<file path="src/rtl/data_bus_arbiter.sv">
// Two-master, one-slave beat arbiter with lockable bursts and fixed-latency read return.
// Ties in IDLE go to the master that did not win last; a locked owner keeps the bus for up to MAX_BURST beats.
module data_bus_arbiter #(
   parameter int MAX_BURST = 8,
   parameter int AW        = 32
) (
   input  logic          clk,
   input  logic          rst,
   input  logic          m0_req,
   input  logic          m0_lock,
   input  logic [AW-1:0] m0_addr,
   input  logic [31:0]   m0_wdata,
   input  logic [3:0]    m0_wenable,
   output logic          m0_gnt,
   output logic          m0_rvalid,
   output logic [31:0]   m0_rdata,
   input  logic          m1_req,
   input  logic          m1_lock,
   input  logic [AW-1:0] m1_addr,
   input  logic [31:0]   m1_wdata,
   input  logic [3:0]    m1_wenable,
   output logic          m1_gnt,
   output logic          m1_rvalid,
   output logic [31:0]   m1_rdata,
   output logic [AW-1:0] s_addr,
   output logic [31:0]   s_wdata,
   output logic [3:0]    s_wenable,
   input  logic [31:0]   s_rdata
);

   localparam int CW       = $clog2(MAX_BURST + 1);
   localparam bit CAN_LOCK = (MAX_BURST > 1);

   typedef enum logic [1:0] {IDLE, OWN0, OWN1} state_t;

   state_t          state_q, state_d;
   logic            last_grant_q, last_grant_d;
   logic [CW-1:0]   cnt_q, cnt_d;
   logic [CW-1:0]   cnt_inc;
   logic            rvalid0_q, rvalid0_d;
   logic            rvalid1_q, rvalid1_d;
   logic            req0, req1;
   logic            gnt0, gnt1;

   // Requests are masked during reset so nothing is granted or driven in that cycle.
   assign req0    = m0_req & ~rst;
   assign req1    = m1_req & ~rst;
   assign cnt_inc = cnt_q + CW'(1);

   always_comb begin
      state_d      = state_q;
      last_grant_d = last_grant_q;
      cnt_d        = cnt_q;
      gnt0         = 1'b0;
      gnt1         = 1'b0;
      case (state_q)
         IDLE: begin
            if (req0 && req1) begin
               gnt0 = last_grant_q;
               gnt1 = ~last_grant_q;
            end else begin
               gnt0 = req0;
               gnt1 = req1;
            end
            if (gnt0 && m0_lock && CAN_LOCK) begin
               state_d = OWN0;
               cnt_d   = CW'(1);
            end else if (gnt1 && m1_lock && CAN_LOCK) begin
               state_d = OWN1;
               cnt_d   = CW'(1);
            end
         end
         OWN0: begin
            gnt0 = req0;
            if (gnt0) cnt_d = cnt_inc;
            if (!m0_lock || (gnt0 && cnt_inc == CW'(MAX_BURST))) begin
               state_d = IDLE;
               cnt_d   = '0;
            end
         end
         default: begin
            gnt1 = req1;
            if (gnt1) cnt_d = cnt_inc;
            if (!m1_lock || (gnt1 && cnt_inc == CW'(MAX_BURST))) begin
               state_d = IDLE;
               cnt_d   = '0;
            end
         end
      endcase
      if (gnt0) last_grant_d = 1'b0;
      if (gnt1) last_grant_d = 1'b1;
   end

   assign rvalid0_d = gnt0 && (m0_wenable == 4'b0000);
   assign rvalid1_d = gnt1 && (m1_wenable == 4'b0000);

   always_ff @(posedge clk) begin
      if (rst) begin
         state_q      <= IDLE;
         last_grant_q <= 1'b1;
         cnt_q        <= '0;
         rvalid0_q    <= 1'b0;
         rvalid1_q    <= 1'b0;
      end else begin
         state_q      <= state_d;
         last_grant_q <= last_grant_d;
         cnt_q        <= cnt_d;
         rvalid0_q    <= rvalid0_d;
         rvalid1_q    <= rvalid1_d;
      end
   end

   always_comb begin
      s_addr    = m0_addr;
      s_wdata   = m0_wdata;
      s_wenable = 4'b0000;
      if (gnt1) begin
         s_addr    = m1_addr;
         s_wdata   = m1_wdata;
         s_wenable = m1_wenable;
      end else if (gnt0) begin
         s_wenable = m0_wenable;
      end
   end

   assign m0_gnt = gnt0;
   assign m1_gnt = gnt1;

   // A read granted just before reset must never surface, even in the reset cycle itself.
   assign m0_rvalid = rvalid0_q & ~rst;
   assign m1_rvalid = rvalid1_q & ~rst;
   assign m0_rdata  = m0_rvalid ? s_rdata : 32'h0;
   assign m1_rdata  = m1_rvalid ? s_rdata : 32'h0;

endmodule

</file>
<file path="config.mk">
export PLATFORM = ihp-sg13g2
export DESIGN_NAME = data_bus_arbiter
export DESIGN_NICKNAME = d
export VERILOG_FILES = /design/src/rtl/data_bus_arbiter.sv
export SDC_FILE = /design/constraint.sdc
export NUM_CORES = 1
export LEC_CHECK = 0
export BUFFER_PORTS_ARGS = -buffer_cell sg13g2_buf_2
export CAP_MARGIN = 5
export CORE_UTILIZATION = 34
export DETAILED_ROUTE_END_ITERATION = 12
export PLACE_DENSITY_LB_ADDON = 0.08
export SLEW_MARGIN = 20
export SYNTH_ARGS = -nofsm -noshare
export SYNTH_HDL_FRONTEND = slang
export SYNTH_SLANG_ARGS = --single-unit
export TNS_END_PERCENT = 10
</file>
<file path="constraint.sdc">
create_clock -name clk -period 2.9 [get_ports clk]
set_clock_uncertainty 0.1 [all_clocks]
set_input_delay 0.58 -clock clk [delete_from_list [all_inputs] [get_ports clk]]
set_output_delay 0.58 -clock clk [all_outputs]
set_load 0.02 [all_outputs]
</file>
<file path="ihp-sg13g2_excerpts/config.mk">
# Excerpt of ihp-sg13g2/config.mk
# A value set with ?= is a default, which the design's own settings replace.
export DONT_USE_CELLS += \
sg13g2_lgcp_1 \
sg13g2_sighold \
sg13g2_slgcp_1 \
sg13g2_dfrbp_2
export MIN_ROUTING_LAYER    ?= Metal2
export MAX_ROUTING_LAYER    ?= Metal5
</file>
<file path="ihp-sg13g2_excerpts/tech.lef">
# Excerpt of ihp-sg13g2/lef/sg13g2_tech.lef
LAYER Metal1
  TYPE ROUTING ;
  DIRECTION HORIZONTAL ;
  PITCH 0.42 ;
  WIDTH 0.16 ;
END Metal1
LAYER Metal2
  TYPE ROUTING ;
  DIRECTION VERTICAL ;
  PITCH 0.48 ;
  WIDTH 0.20 ;
END Metal2
LAYER Metal3
  TYPE ROUTING ;
  DIRECTION HORIZONTAL ;
  PITCH 0.42 ;
  WIDTH 0.20 ;
END Metal3
LAYER Metal4
  TYPE ROUTING ;
  DIRECTION VERTICAL ;
  PITCH 0.48 ;
  WIDTH 0.20 ;
END Metal4
LAYER Metal5
  TYPE ROUTING ;
  DIRECTION HORIZONTAL ;
  PITCH 0.42 ;
  WIDTH 0.20 ;
END Metal5
# Excerpt of ihp-sg13g2/lef/sg13g2_stdcell.lef
SITE CoreSite
  CLASS CORE ;
  SIZE 0.48 BY 3.78 ;
END CoreSite
</file>
<file path="ihp-sg13g2_excerpts/setRC.tcl">
# Excerpt of ihp-sg13g2/setRC.tcl
# kohm/um and pF/um, for estimates until the routed wires are extracted.
set_layer_rc -layer Metal2 -resistance 2.53519E-03 -capacitance 1.69121E-04
set_layer_rc -layer Metal3 -resistance 1.54329E-03 -capacitance 1.82832E-04
set_layer_rc -layer Metal4 -resistance 6.31424E-04 -capacitance 1.66454E-04
set_layer_rc -layer Metal5 -resistance 6.84051E-04 -capacitance 8.57431E-05
set_wire_rc -signal -resistance 2.07259E-03 -capacitance 1.73072E-04
set_wire_rc -clock -resistance 2.48603E-03 -capacitance 1.44812E-04
</file>
<file path="ihp-sg13g2_excerpts/cells.lib">
/* An excerpt, not the whole library; the values are those that the flow read. It holds, for a
   selection of cell families, the type with the most instances after synthesis (run 1). It also
   covers part of the worst setup path after synthesis (run 1). Some of that path's arcs have their
   delay table, with only the index points near the path's slews and loads. Of an arc's conditions,
   only those that set its delay on the path are kept. Everything else is left out. */
/* ihp-sg13g2/lib/sg13g2_stdcell_typ_1p20V_25C.lib */
library (sg13g2_stdcell_typ_1p20V_25C) {
  delay_model : table_lookup;
  capacitive_load_unit (1,pf);
  leakage_power_unit : "1pW";
  time_unit : "1ns";
  voltage_unit : "1V";
  input_threshold_pct_fall : 50;
  input_threshold_pct_rise : 50;
  nom_temperature : 25;
  nom_voltage : 1.2;
  output_threshold_pct_fall : 50;
  output_threshold_pct_rise : 50;
  slew_lower_threshold_pct_fall : 20;
  slew_lower_threshold_pct_rise : 20;
  slew_upper_threshold_pct_fall : 80;
  slew_upper_threshold_pct_rise : 80;
  operating_conditions (sg13g2_stdcell_typ_1p20V_25C) {
    process : 1;
    temperature : 25;
    voltage : 1.2;
  }
  lu_table_template (TIMING_DELAY_7x7ds1) {
    variable_1 : input_net_transition;
    variable_2 : total_output_net_capacitance;
  }
  cell (sg13g2_a22oi_1) {
    area : 10.8486;
    pin (Y) {
      direction : "output";
      function : "!((A1*A2)+(B1*B2))";
      max_capacitance : 0.3;
      timing () {
        related_pin : "A2";
        timing_sense : negative_unate;
        timing_type : combinational;
        when : "(A1 * B1)";
        cell_fall (TIMING_DELAY_7x7ds1) {
          index_1 ("0.3294, 0.6408");
          index_2 ("0.001, 0.0234, 0.039");
          values ( \
            "0.128457, 0.267354, 0.341973", \
            "0.169431, 0.35269, 0.443231" \
          );
        }
      }
    }
    pin (A1) {
      direction : "input";
      capacitance : 0.00310361;
    }
    pin (A2) {
      direction : "input";
      capacitance : 0.00309569;
    }
    pin (B1) {
      direction : "input";
      capacitance : 0.00303787;
    }
    pin (B2) {
      direction : "input";
      capacitance : 0.00301539;
    }
  }
  cell (sg13g2_and2_1) {
    area : 9.072;
    cell_leakage_power : 137.61;
    pin (X) {
      direction : "output";
      function : "(A*B)";
      max_capacitance : 0.3;
    }
    pin (A) {
      direction : "input";
      capacitance : 0.00254256;
    }
    pin (B) {
      direction : "input";
      capacitance : 0.00253612;
    }
  }
  cell (sg13g2_buf_1) {
    area : 7.2576;
    cell_leakage_power : 110.317;
    pin (X) {
      direction : "output";
      function : "A";
      max_capacitance : 0.3;
    }
    pin (A) {
      direction : "input";
      capacitance : 0.00226339;
    }
  }
  cell (sg13g2_buf_16) {
    area : 45.36;
    pin (X) {
      direction : "output";
      function : "A";
      max_capacitance : 4.8;
      timing () {
        related_pin : "A";
        timing_sense : positive_unate;
        timing_type : combinational;
        cell_fall (TIMING_DELAY_7x7ds1) {
          index_1 ("0.0186, 0.0966, 0.174");
          index_2 ("0.001, 0.3744");
          values ( \
            "0.0631229, 0.12956", \
            "0.100157, 0.167888", \
            "0.124746, 0.194519" \
          );
        }
      }
    }
    pin (A) {
      direction : "input";
      capacitance : 0.0170499;
    }
  }
  cell (sg13g2_dfrbpq_1) {
    area : 48.9888;
    cell_leakage_power : 510.516;
    pin (Q) {
      direction : "output";
      function : "IQ";
      max_capacitance : 0.3;
    }
    pin (CLK) {
      direction : "input";
      capacitance : 0.00276968;
    }
    pin (D) {
      direction : "input";
      capacitance : 0.00141962;
    }
    pin (RESET_B) {
      direction : "input";
      capacitance : 0.00508666;
    }
    ff (IQ,IQN) {
      clear : "RESET_B'";
      clocked_on : "CLK";
      next_state : "D";
    }
  }
  cell (sg13g2_inv_1) {
    area : 5.4432;
    pin (Y) {
      direction : "output";
      function : "!(A)";
      max_capacitance : 0.3;
      timing () {
        related_pin : "A";
        timing_sense : negative_unate;
        timing_type : combinational;
        cell_rise (TIMING_DELAY_7x7ds1) {
          index_1 ("0.0186, 0.0966, 0.174");
          index_2 ("0.001, 0.0234");
          values ( \
            "0.0205647, 0.0848969", \
            "0.0398334, 0.127379", \
            "0.0494593, 0.16103" \
          );
        }
      }
    }
    pin (A) {
      direction : "input";
      capacitance : 0.00286745;
    }
  }
  cell (sg13g2_mux2_1) {
    area : 18.144;
    cell_leakage_power : 246.339;
    pin (X) {
      direction : "output";
      function : "(!S*A0)+(S*A1)";
      max_capacitance : 0.3;
    }
    pin (A0) {
      direction : "input";
      capacitance : 0.00278055;
    }
    pin (A1) {
      direction : "input";
      capacitance : 0.00288461;
    }
    pin (S) {
      direction : "input";
      capacitance : 0.00505031;
    }
  }
  cell (sg13g2_nand2_1) {
    area : 7.2576;
    cell_leakage_power : 81.2456;
    pin (Y) {
      direction : "output";
      function : "!(A*B)";
      max_capacitance : 0.3;
    }
    pin (A) {
      direction : "input";
      capacitance : 0.00288593;
    }
    pin (B) {
      direction : "input";
      capacitance : 0.00297812;
    }
  }
  cell (sg13g2_nand2b_1) {
    area : 9.072;
    pin (Y) {
      direction : "output";
      function : "!(!A_N*B)";
      max_capacitance : 0.3;
      timing () {
        related_pin : "A_N";
        timing_sense : positive_unate;
        timing_type : combinational;
        cell_fall (TIMING_DELAY_7x7ds1) {
          index_1 ("0.0186, 0.0966, 0.174");
          index_2 ("0.001, 0.0234");
          values ( \
            "0.0626503, 0.158686", \
            "0.0948581, 0.191487", \
            "0.11484, 0.211766" \
          );
        }
      }
    }
    pin (A_N) {
      direction : "input";
      capacitance : 0.00224218;
    }
    pin (B) {
      direction : "input";
      capacitance : 0.00302537;
    }
  }
  cell (sg13g2_nor3_1) {
    area : 9.072;
    pin (Y) {
      direction : "output";
      function : "!(A+B+C)";
      max_capacitance : 0.3;
      timing () {
        related_pin : "C";
        timing_sense : negative_unate;
        timing_type : combinational;
        cell_rise (TIMING_DELAY_7x7ds1) {
          index_1 ("0.0186, 0.0966");
          index_2 ("0.0234, 0.039");
          values ( \
            "0.255903, 0.392517", \
            "0.28532, 0.42247" \
          );
        }
      }
    }
    pin (A) {
      direction : "input";
      capacitance : 0.00301098;
    }
    pin (B) {
      direction : "input";
      capacitance : 0.00302226;
    }
    pin (C) {
      direction : "input";
      capacitance : 0.00289876;
    }
  }
}
</file>
Word-level counts from Yosys, hierarchy flattened
Index checks and enable logic that the tools add are counted.

Add/sub/neg operators: 1. Equal/unequal tests: 5. Muxes and demuxes: 24. Bitwise logic cells: 6. Reduce and logical (&&, ||, !) cells: 19.

Operator list (count): 32-bit two-way mux (4); 4-bit two-way mux (8); 4-bit zero test (2); 2-bit two-way mux (4); 4-bit case mux with 2 select lines (1); 1-bit logical AND (7); 3-bit != test, second input constant (2); 3-bit AND reduction (2); 4-bit by 1-bit adder with 4-bit output, second input constant (1); 1-bit AND (4); 4-bit equality test, second input constant (1); 1-bit two-way mux (4); 1-bit case mux with 2 select lines (2); 2-bit case mux with 2 select lines (1); 4-bit nonzero test (1); 3-bit nonzero test (1); 2-bit by 1-bit equality test with 1-bit output, second input constant (1); 1-bit zero test (2); 2-bit zero test (1); 1-bit logical OR (2); 2-bit != test, second input constant (1); 1-bit inverter (2); 2-bit OR reduction (1).

Bits in registers: 9. Input port bits: 174. Output and inout port bits: 136. Logic and storage cells: 60.

Depth between registers and ports, before layout
Gate-level depths: netlist (run 1).

Depth in word-level cells: 9. Gate-level depth with buffers: 8. Depth with buffers taken out: 5.

Worst setup path after synthesis (run 1)
OpenSTA, ideal clock, no wires.

Path kind: in2out. Start point: in rst. End point: out s_wenable[0]. Arrival: 1.371 ns. Data required time: 2.220 ns. Slack: 0.849 ns. Cell stages on the path: 5. Path buffers: 1. Cells stage by stage: buf_16 -> nand2b_1 -> nor3_1 -> a22oi_1 -> inv_1.

Word-level cells in the longest chain between the ends: 8. Elaborated cells between the ends (all ways): 12. Classes of those cells: mux: 8; bitwise: 3; reduce/logical: 1.

RTL lines: start, declared (line 8) `input logic rst,`; 1-bit inverter * (line 46, 47); 1-bit AND, on equally long branches (line 46, 47); 1-bit logical AND (line 58) `if (req0 && req1) begin`; 1-bit two-way mux (line 58); 1-bit two-way mux (line 56) `case (state_q)`; 1-bit case mux with 2 select lines * (line 56); via m0_gnt (line 14) `output logic m0_gnt,`; 4-bit two-way mux * (line 121) `end else if (gnt0) begin`; 4-bit two-way mux * (line 117) `if (gnt1) begin`; end, declared (line 27) `output logic [3:0] s_wenable,`.

Mark *: on every way through the listed nets, which the timed path passes. The rest lies on a longest branch. The select of a mux whose other input is x is not followed.

Worst setup path after layout (run 1)
Start point: in m0_req. End point: out s_wdata[20].

Word-level cells in the longest chain between the ends: 6.

RTL lines: start, declared (line 9) `input logic m0_req,`; 1-bit AND (line 46) `assign req0 = m0_req & ~rst;`; 1-bit logical AND (line 58); 1-bit two-way mux (line 58); 1-bit two-way mux (line 56); 1-bit case mux with 2 select lines (line 56); 32-bit two-way mux (line 117); end, declared (line 26) `output logic [31:0] s_wdata,`.

Every way passes these cells. The select of a mux whose other input is x is not followed.

The excerpt's cells in the synthesized netlist (run 1)
Instances and area: and2_1 (count 66, area 598.8 um2); mux2_1 (count 64, area 1161.2 um2); dfrbpq_1 (count 9, area 440.9 um2); buf_1 (count 8, area 58.1 um2); nand2_1 (count 8, area 58.1 um2); inv_1 (count 8, area 43.5 um2); nor3_1 (count 7, area 63.5 um2); nand2b_1 (count 6, area 54.4 um2); a22oi_1 (count 4, area 43.4 um2); buf_16 (count 1, area 45.4 um2); types not in the excerpt (16) (count 47, area 484.4 um2); total (count 228, area 3051.7 um2).

Slew, load and delay along the worst setup path after synthesis (run 1)
OpenSTA, ideal clock, no wires.

Path kind: in2out. Arrival at the input port: 0.5800 ns.

Arc by arc: buf_16 (pins A to X, transitions fall to fall, input slew 0.0000 ns, load 0.0432 pF, arc delay 0.0618 ns); nand2b_1 (pins A_N to Y, transitions fall to fall, input slew 0.0234 ns, load 0.0057 pF, arc delay 0.0849 ns); nor3_1 (pins C to Y, transitions fall to rise, input slew 0.0482 ns, load 0.0351 pF, arc delay 0.3701 ns); a22oi_1 (pins A2 to Y, transitions rise to fall, input slew 0.4650 ns, load 0.0028 pF, arc delay 0.1591 ns); inv_1 (pins A to Y, transitions fall to rise, input slew 0.0984 ns, load 0.0200 pF, arc delay 0.1148 ns).

Arrival: 1.3707 ns. Data required time: 2.2200 ns. Slack: 0.8493 ns.

==> qor.yml, run 1 <==
synth.yosys.seq_area_share_pct: 14.4
crit_family: "buffers and inverters"
critical_path.n_buffers_inverters: 5
dr.pass1.iters: 4
cts_post_setup_buffers_inserted: 0
peakVddDrop_uv: 1720
diodes: 0
crit_chain: "buf_2, a21oi_1, o21ai_1, buf_1, buf_1, buf_1, mux2_1, buf_2"
worstHoldEndpoint: "cnt_q[3]"
avgRoutedWirePerCell_um: 30.0
pwr-share-comb_pct: 59.9
pwr-share-seq_pct: 30.0
drtIter0Drc: 304
critPathMaxFanout: 8
cts.sinks: 9
dp_hpwl_um: 15200
drv_slew: 0
fin_setup_tns_ns: 0
cts.htree.levels: 1
nNetsFinal: 728
cts_tree: "built"
hp-start: "cnt_q[3]"
setup_violations: 0
period_needed_ns: 2.42
nWellTaps: 0
gp_congestion: 0.735
maxCapViolations: 0
grt_pass1_wl_um: 23100
num_vias: 2766
antenna_found_initial: 0
worstPathArrival_ns: 1.74
yosys.area.top_type_share_pct: 38.1
vias_per_cell: 5.00
grt_overflow: 0
crit_required_ns: 2.22
cpMaxStageDelayCell: "buf_1"
intPower_w: 0.000423
hold_buffers: 0
ys_types: 26
yosysMostFrequentCell: "and2_1"
fmax_mhz: 414
synthFlopType: "dfrbpq_1"
regToRegEndpoint: "state_q[1]"
cts-root-buf: "buf_4"
r2r-start: "last_grant_q"
p_switching_w: 0.000224
cp-start-kind: "input pin"
dieWidth_um: 130
finalPower_w: 0.000647
ys_ff_latch: 9
rows: 24
slowest_delay_ns: 0.23
syn_inst: 228
ys_top_cells_by_area: "mux2_1, and2_1, dfrbpq_1"
area_delta_synth_final_pct: 93.6
path_class: "in2out"
switching_share_pct: 34.6
power_density_mw_per_mm2: 110
fin_crit_sh_pct: 83.3
route.metal3.wl_um: 8220
ff2ff_path_depth: 5
crit_start: "m0_req"
drc: 0
r2r_setup_slack_ns: 1.71
synth_top_area_cell: "mux2_1"
timing.slew.headroom_pct: 85.5
power_frac_clock_pct: 10.1
route.metal4.wl_um: 231
hold_depth: 2
status: "finished, final reports clean"
cts-buffers-inserted: 3
fillCellCount: 436
path_common_cell: "buf_1"
clock_path_buffers: 2
avgSynthCellArea_um2: 13.4
p_leak_nw: 216
end_kind: "output pin"
pin_count: 310
synthTopCellsByCount: "and2_1, mux2_1, dfrbpq_1"
numPortBuffers: 309
die_area_mm2: 0.0168
drive_gt1_share_pct: 57.0
coreArea_mm2: 0.00853
clkLatencyLatePin_ns: 0.16
fin_cells: 553
fp.dieH_um: 130
grt_pass1_vias: 2812
initial_core_util_pct: 35.8
clk_pin_slew_ns: 0.04
cts_resized: 0
dp.cells: 549
drv_fanout: 0
rsz0062_at_grt: "no"
gr-usage-all-layers_pct: 12.8
hold_viol: 0
wl_um: 16600
worst_hold_path_type: "reg2reg"
drtAntennaViolNets: 0
yosys_warnings: 1
grt_max_degree: 9
netlist_area_mm2: 0.00305
metal2Wirelength_um: 8110
tightest_slew_ns: 0.363
## cell families (layout without fill, tap and decap cells)
logic type | count (synthesis) | count (layout) | synth area share (%)
compound gates | 15 | 15 | 5.05
buf+inv | 27 | 344 | 9.10
flops | 9 | 9 | 14.4
mux | 64 | 64 | 38.1
other cells | 1 | 9 | 0.238
simple gates | 112 | 112 | 33.1
## worst register-to-register path, delay by kind of cell (launching register included)
family / cells / stage delay [ns]
flip-flops: 1 / 0.21
AND/OR/NAND/NOR: 4 / 0.59
AO/OA/AOI/OAI: 1 / 0.14
## area by class of cell
cell class,instances,area [um2],area share (%)
Timing Repair Buffer,331,2970,50.2
Sequential cell,9,441,7.46
Clock buffer,3,43.5,0.737
Clock inverter,1,5.44,0.0921
Inverter,9,61.7,1.04
Multi-Input combinational cell,191,2330,39.4
Tie cell,9,65.3,1.11
## flip-flops by register name, indices dropped and copies added, names as in the netlist
register	count
last_grant_q	1
rvalid0_q	1
state_q	2
cnt_q	4
rvalid1_q	1
## worst max-delay path by stage
stage	cells after the start	end
3_5_place_dp	8	s_wdata[20]
3_3_place_gp	8	s_wdata[18]
5_1_grt	8	s_wdata[20]
6_report	8	s_wdata[20]
2_1_floorplan	5	s_wenable[0]
4_1_cts	8	s_wdata[20]
## power groups by stage
stage	Clock, W	Sequential (W)	Combinational, W
final	0.0000653	0.000194	0.000388
after global routing	0.0000730	0.000196	0.000414
after CTS	0.0000669	0.000194	0.000385
after detailed placement	0	0.000196	0.000384
after global placement	0	0.000196	0.000378
after floorplan	0	0.000193	0.000218
## metal layers
| layer | share of wire, % | track usage (%) |
|---|---|---|
| Metal2 | 49 | 30.1 |
| Metal3 | 50 | 21.9 |
| Metal4 | 1.4 | 0 |
| Metal5 | 0 | 0 |
## metrics by stage
step | setup slack (ns) | hold WS (ns) | util [%] | instance area, um2
2_1_floorplan | 0.849 | 0.150 | - | 3110
3_3_place_gp | 0.559 | 0.158 | 68.7 | 5860
3_5_place_dp | 0.506 | 0.169 | 68.7 | 5860
4_1_cts | 0.492 | 0.181 | 69.2 | 5910
5_1_grt | 0.398 | 0.212 | 69.2 | 5910
6_report | 0.484 | 0.175 | 69.2 | 5910
## layout by cell type (no fill, tap or decap)
cell,synthesis,routed
a21oi_1,4,4
a221oi_1,2,2
a22oi_1,4,4
and2_1,66,66
and3_1,2,2
buf_1,8,20
buf_2,5,311
buf_4,3,3
dfrbpq_1,9,9
inv_1,8,9
inv_8,1,1
mux2_1,64,64
nand2_1,8,8
nand2b_1,6,6
nand3_1,6,6
nand3b_1,2,2
nand4_1,1,1
nor2_1,8,8
nor2b_1,4,4
nor3_1,7,7
nor4_1,1,1
o21ai_1,5,5
or4_1,1,1
tiehi,1,9
Note: power is estimated with default switching activity, not from simulation.
==> run 2, diff against run 1 <==
ABC_AREA = 1   (was not set)
CORE_UTILIZATION = 33   (was 34)
clock period = 2.25 ns   (was 2.9 ns; I/O delays follow)
==> run 2 against run 1 <==
Die area grew 6.3%. First-iteration DRC count shrank 43%. Setup slack lost 0.26 ns. Largest power group unchanged.
==> qor.yml, run 2 <==
status: "finished, final reports clean"
ys_top_cells_by_area: "mux2_1, nor2_1, dfrbpq_1"
grt_overflow: 0
yosysMostFrequentCell: "nor2_1"
end_kind: "output pin"
gp_congestion: 0.672
hold_viol: 0
pre_cts_ws_ns: 0.225
worst_slack_ns: 0.226
final_common_cell: "buf_2"
yosys.area_share.simple_pct: 31.5
p_leak_nw: 245
top_regs: "cnt_q x4, state_q x2"
worstPathArrival_ns: 1.47
synth_top_area_cell: "mux2_1"
avgRoutedWirePerCell_um: 29.1
peakVddDrop_uv: 2330
grt_pass1_vias: 2828
fp.dieH_um: 134
power_frac_clock_pct: 9.0
drtAntennaViolNets: 0
grt_pass1_wl_um: 24000
nNetsFinal: 786
synthMuxAreaShare_pct: 36.1
drtIter0Drc: 174
netlist_area_mm2: 0.00322
pwr-share-comb_pct: 63.2
synthTopCellsByCount: "nor2_1, mux2_1, inv_1"
vias_per_cell: 4.97
dieWidth_um: 134
cts_resized: 0
path_common_cell: "buf_2"
clkLatencyLatePin_ns: 0.16
cts.sinks: 9
switching_share_pct: 37.1
layout.cells.most_common_list: "buf_2, nor2_1, mux2_1"
synth.yosys.seq_area_share_pct: 13.7
pwr-share-seq_pct: 27.7
syn_inst: 277
cts.htree.levels: 1
hold_buffers: 0
setup_violations: 0
cts-root-buf: "buf_4"
cts_tree: "built"
ys_ff_latch: 9
coreArea_mm2: 0.00930
diodes: 0
synth_xor_area_share_pct: 0.451
drive_gt1_share_pct: 52.7
num_vias: 3037
die_area_mm2: 0.0179
cts-buffers-inserted: 3
critical_path.n_buffers_inverters: 6
p_switching_w: 0.000345
clock_path_buffers: 2
ys_types: 25
drv_slew: 0
final_core_util_pct: 65.7
initial_core_util_pct: 34.6
antenna_found_initial: 0
area_delta_synth_final_pct: 89.6
cp-start-kind: "input pin"
clk_pin_slew_ns: 0.04
wl_um: 17800
fin_crit_sh_pct: 89.9
tightest_slew_ns: 0.237
yosys.area.top_type_share_pct: 36.1
dp_hpwl_um: 16600
crit_required_ns: 1.70
worst_hold_path_type: "reg2reg"
yosys_warnings: 1
dr.pass1.iters: 4
crit_chain: "buf_2, inv_8, nand2_2, nor2_1, nand2_1, buf_2, buf_1, buf_1, mux2_1, buf_2"
slowest_delay_ns: 0.22
gr-usage-all-layers_pct: 12.6
intPower_w: 0.000585
dp.cells: 607
maxCapViolations: 0
postPlaceCellArea_mm2: 0.00606
fin_setup_tns_ns: 0
crit_family: "buffers and inverters"
avgSynthCellArea_um2: 11.6
fmax_mhz: 494
path_class: "in2out"
numPortBuffers: 309
pin_count: 310
critPathMaxFanout: 8
largest_reg_flops: 4
final_area_mm2: 0.00611
power_density_mw_per_mm2: 152
synth_compound_area_share_pct: 1.97
synthFlopType: "dfrbpq_1"
rsz0062_at_grt: "no"
drv_fanout: 0
grt_max_degree: 9
rows: 25
synth_comb_area_leader: "multiplexers"
cts_post_setup_buffers_inserted: 0
drc: 0
period_needed_ns: 2.02
nWellTaps: 0
timing.slew.headroom_pct: 90.6
top_register: "cnt_q"
cpMaxStageDelayCell: "mux2_1"
fin_cells: 611
## run 2: worst register-to-register path, stage delays in order (launching register included)
cell      delay [ns]
dfrbpq_1        0.23
nor2_1          0.15
nand3_1         0.22
nand2_2         0.10
nor2_2          0.05
nor2_1          0.07
nor2_2          0.04
## run 2: per-stage QoR
step / power, W / hold WS (ns)
after detailed placement: 0.000847 / 0.170
final: 0.000930 / 0.179
after global placement: 0.000838 / 0.171
after floorplan: 0.000614 / 0.153
after CTS: 0.000933 / 0.181
after global routing: 0.000985 / 0.196
## run 2: per-layer routing
metal / track usage (%) / wire, um
Metal2: 31.3 / 9000
Metal3: 19.7 / 8070
Metal5: 0 / 0
Metal4: 0.709 / 701
## run 2: path summary, 6_finish.rpt
kind                            cells after the start        from  slack [ns]         end
worst max-delay path                               10         rst        0.23  s_addr[18]
worst min register to register                      2    cnt_q[3]        0.18    cnt_q[3]
worst max register to register                      6  state_q[1]        1.17  state_q[0]
worst min-delay path                                2    cnt_q[3]        0.18    cnt_q[3]
## run 2: power groups by stage
stage               Sequential (W)  Clock (W)  Combinational (W)
detailed placement        0.000260          0           0.000586
CTS                       0.000258  0.0000871           0.000588
global route              0.000260  0.0000927           0.000632
global placement          0.000260          0           0.000578
finish                    0.000258  0.0000841           0.000588
floorplan                 0.000256          0           0.000359
## run 2: cell type report
| cell class | instances | area, um2 |
|---|---|---|
| sequential | 9 | 441 |
| clock buffer | 3 | 43.5 |
| fill | 512 | 3190 |
| clock inverter | 1 | 5.44 |
| inverter | 51 | 294 |
| multi-input combinational | 202 | 2260 |
| timing repair buffer | 336 | 3000 |
| tie | 9 | 65.3 |
## run 2: logic make-up (layout without fill, tap and decap cells)
group	Yosys count	in the layout
simple gates	130	130
buf+inv	65	391
compound gates	7	7
other cells	1	9
flops	9	9
mux	64	64
xor+xnor	1	1
==> run 3, diff against run 2 <==
PLACE_DENSITY = 0.83   (was not set)
PLACE_DENSITY_LB_ADDON = not set   (was 0.08)
==> run 3 against run 2 <==
Non-clock buffer count decreased by 1. Largest power group unchanged. Combinational power up 0.7%. Total power up 0.73%. Sequential cell count stayed put. Setup slack lost 0.0070 ns. First-iteration DRC count up 6.3%. Count of clock-buffer cells in the layout is the same. Sequential share of layout area about the same. Die area did not move. Core utilization is 0.21 points higher.
==> qor.yml, run 3 (same netlist as run 2, synthesis figures left out) <==
vias_per_cell: 4.92
crit_chain: "buf_2, inv_8, nand2_2, nor2_1, nand2_1, buf_4, buf_2, mux2_1, buf_2"
end_kind: "output pin"
diodes: 0
worst_hold_path_type: "reg2reg"
largest_reg_flops: 4
worstHoldEndpoint: "cnt_q[3]"
hold_depth: 2
wl_um: 17900
worstPathArrival_ns: 1.48
avgRoutedWirePerCell_um: 29.4
p_leak_nw: 245
pin_count: 310
top_regs: "cnt_q x4, state_q x2"
drive_gt1_share_pct: 53.8
drc: 0
area_delta_synth_final_pct: 90.2
gp_congestion: 0.619
period_needed_ns: 2.03
top_register: "cnt_q"
fin_setup_tns_ns: 0
route.metal3.wl_um: 7950
path_common_cell: "buf_2"
cts_resized: 0
drv_slew: 0
status: "finished, final reports clean"
power_density_mw_per_mm2: 153
drtIter0Drc: 185
gr-usage-all-layers_pct: 12.5
hold_viol: 0
final_common_cell: "buf_2"
tightest_slew_ns: 0.211
cts-buffers-inserted: 3
nNetsFinal: 785
grt_overflow: 0
antenna_found_initial: 0
metal2Wirelength_um: 9440
hp-start: "cnt_q[3]"
peakVddDrop_uv: 2190
die_area_mm2: 0.0179
cp-start-kind: "input pin"
numPortBuffers: 309
rows: 25
fmax_mhz: 492
fp.dieH_um: 134
nWellTaps: 0
p_switching_w: 0.000349
drtAntennaViolNets: 0
power_frac_clock_pct: 9.3
cpMaxStageDelayCell: "nand2_1"
drv_fanout: 0
regToRegEndpoint: "state_q[0]"
num_vias: 2999
grt_pass1_wl_um: 23900
cts_tree: "built"
intPower_w: 0.000588
setup_violations: 0
initial_core_util_pct: 34.6
hold_ws_ns: 0.198
slowest_delay_ns: 0.19
dieWidth_um: 134
clk_pin_slew_ns: 0.04
crit_required_ns: 1.70
route.metal4.wl_um: 512
clock_path_buffers: 2
grt_max_degree: 9
grt_pass1_vias: 2741
r2r_setup_slack_ns: 1.16
fin_crit_sh_pct: 90.3
dp_hpwl_um: 16700
dr.pass1.iters: 4
hold_buffers: 0
maxCapViolations: 0
layout.cells.most_common_list: "buf_2, nor2_1, mux2_1"
path_class: "in2out"
switching_share_pct: 37.2
timing.slew.headroom_pct: 91.6
cts_post_setup_buffers_inserted: 0
critPathMaxFanout: 8
cts.htree.levels: 1
coreArea_mm2: 0.00930
cts.sinks: 9
r2r-start: "state_q[1]"
rsz0062_at_grt: "no"
pwr-share-seq_pct: 27.5
pwr-share-comb_pct: 63.2
ff2ff_path_depth: 6
cts-root-buf: "buf_4"
clkLatencyLatePin_ns: 0.17
-- run 3: cell types whose count changed in the layout (fill, tap and decap cells not counted), sizes merged --
cell,delta
buf,-1
-- run 3: final cells by class --
| cell class | count | area, um2 |
|---|---|---|
| Fill cell | 526 | 3170 |
| Timing Repair Buffer | 335 | 3020 |
| Multi-Input combinational cell | 202 | 2260 |
| Sequential cell | 9 | 441 |
| Inverter | 51 | 294 |
| Tie cell | 9 | 65.3 |
| Clock buffer | 3 | 43.5 |
| Clock inverter | 1 | 5.44 |
-- run 3: routing by layer --
| layer | vias to the layer above | share of wire, % | track usage, % |
|---|---|---|---|
| Metal5 | - | 0.011 | 0 |
| Metal3 | 71 | 44 | 18.8 |
| Metal1 | 1527 | - | - |
| Metal2 | 1399 | 53 | 32.3 |
| Metal4 | 2 | 2.9 | 0.709 |
-- run 3: worst max-delay path by stage --
stage	cells past startpoint	endpoint	slack (ns)	start
after global routing	9	s_wdata[30]	0.12	rst
after floorplan	7	s_wenable[0]	0.66	rst
after CTS	9	s_wdata[30]	0.23	rst
after global placement	9	s_addr[31]	0.26	rst
final	9	s_wdata[30]	0.22	rst
after detailed placement	9	s_wdata[30]	0.23	rst
-- run 3: worst max-delay path, delay by kind of cell --
| family | cells | cell delay (ns) |
|---|---|---|
| buffers and inverters | 5 | 0.56 |
| muxes | 1 | 0.17 |
| and+or+nand+nor | 3 | 0.29 |
-- run 3: through the flow --
step / total power, W / instance area, um2 / utilization [%] / std cells / setup slack [ns]
2_1_floorplan: 0.000614 / 3280 / - / 285 / 0.656
3_3_place_gp: 0.000836 / 6080 / 65.3 / 606 / 0.259
3_5_place_dp: 0.000849 / 6080 / 65.3 / 606 / 0.232
4_1_cts: 0.000938 / 6130 / 65.9 / 610 / 0.228
5_1_grt: 0.000990 / 6130 / 65.9 / 610 / 0.120
6_report: 0.000937 / 6130 / 65.9 / 610 / 0.219
-- run 3: power by group through the flow --
stage / clock [W] / combinational (W) / sequential (W)
final: 0.0000871 / 0.000592 / 0.000258
after global routing: 0.0000963 / 0.000634 / 0.000260
after CTS: 0.0000897 / 0.000590 / 0.000258
after detailed placement: 0 / 0.000588 / 0.000260
after global placement: 0 / 0.000576 / 0.000260
after floorplan: 0 / 0.000359 / 0.000256
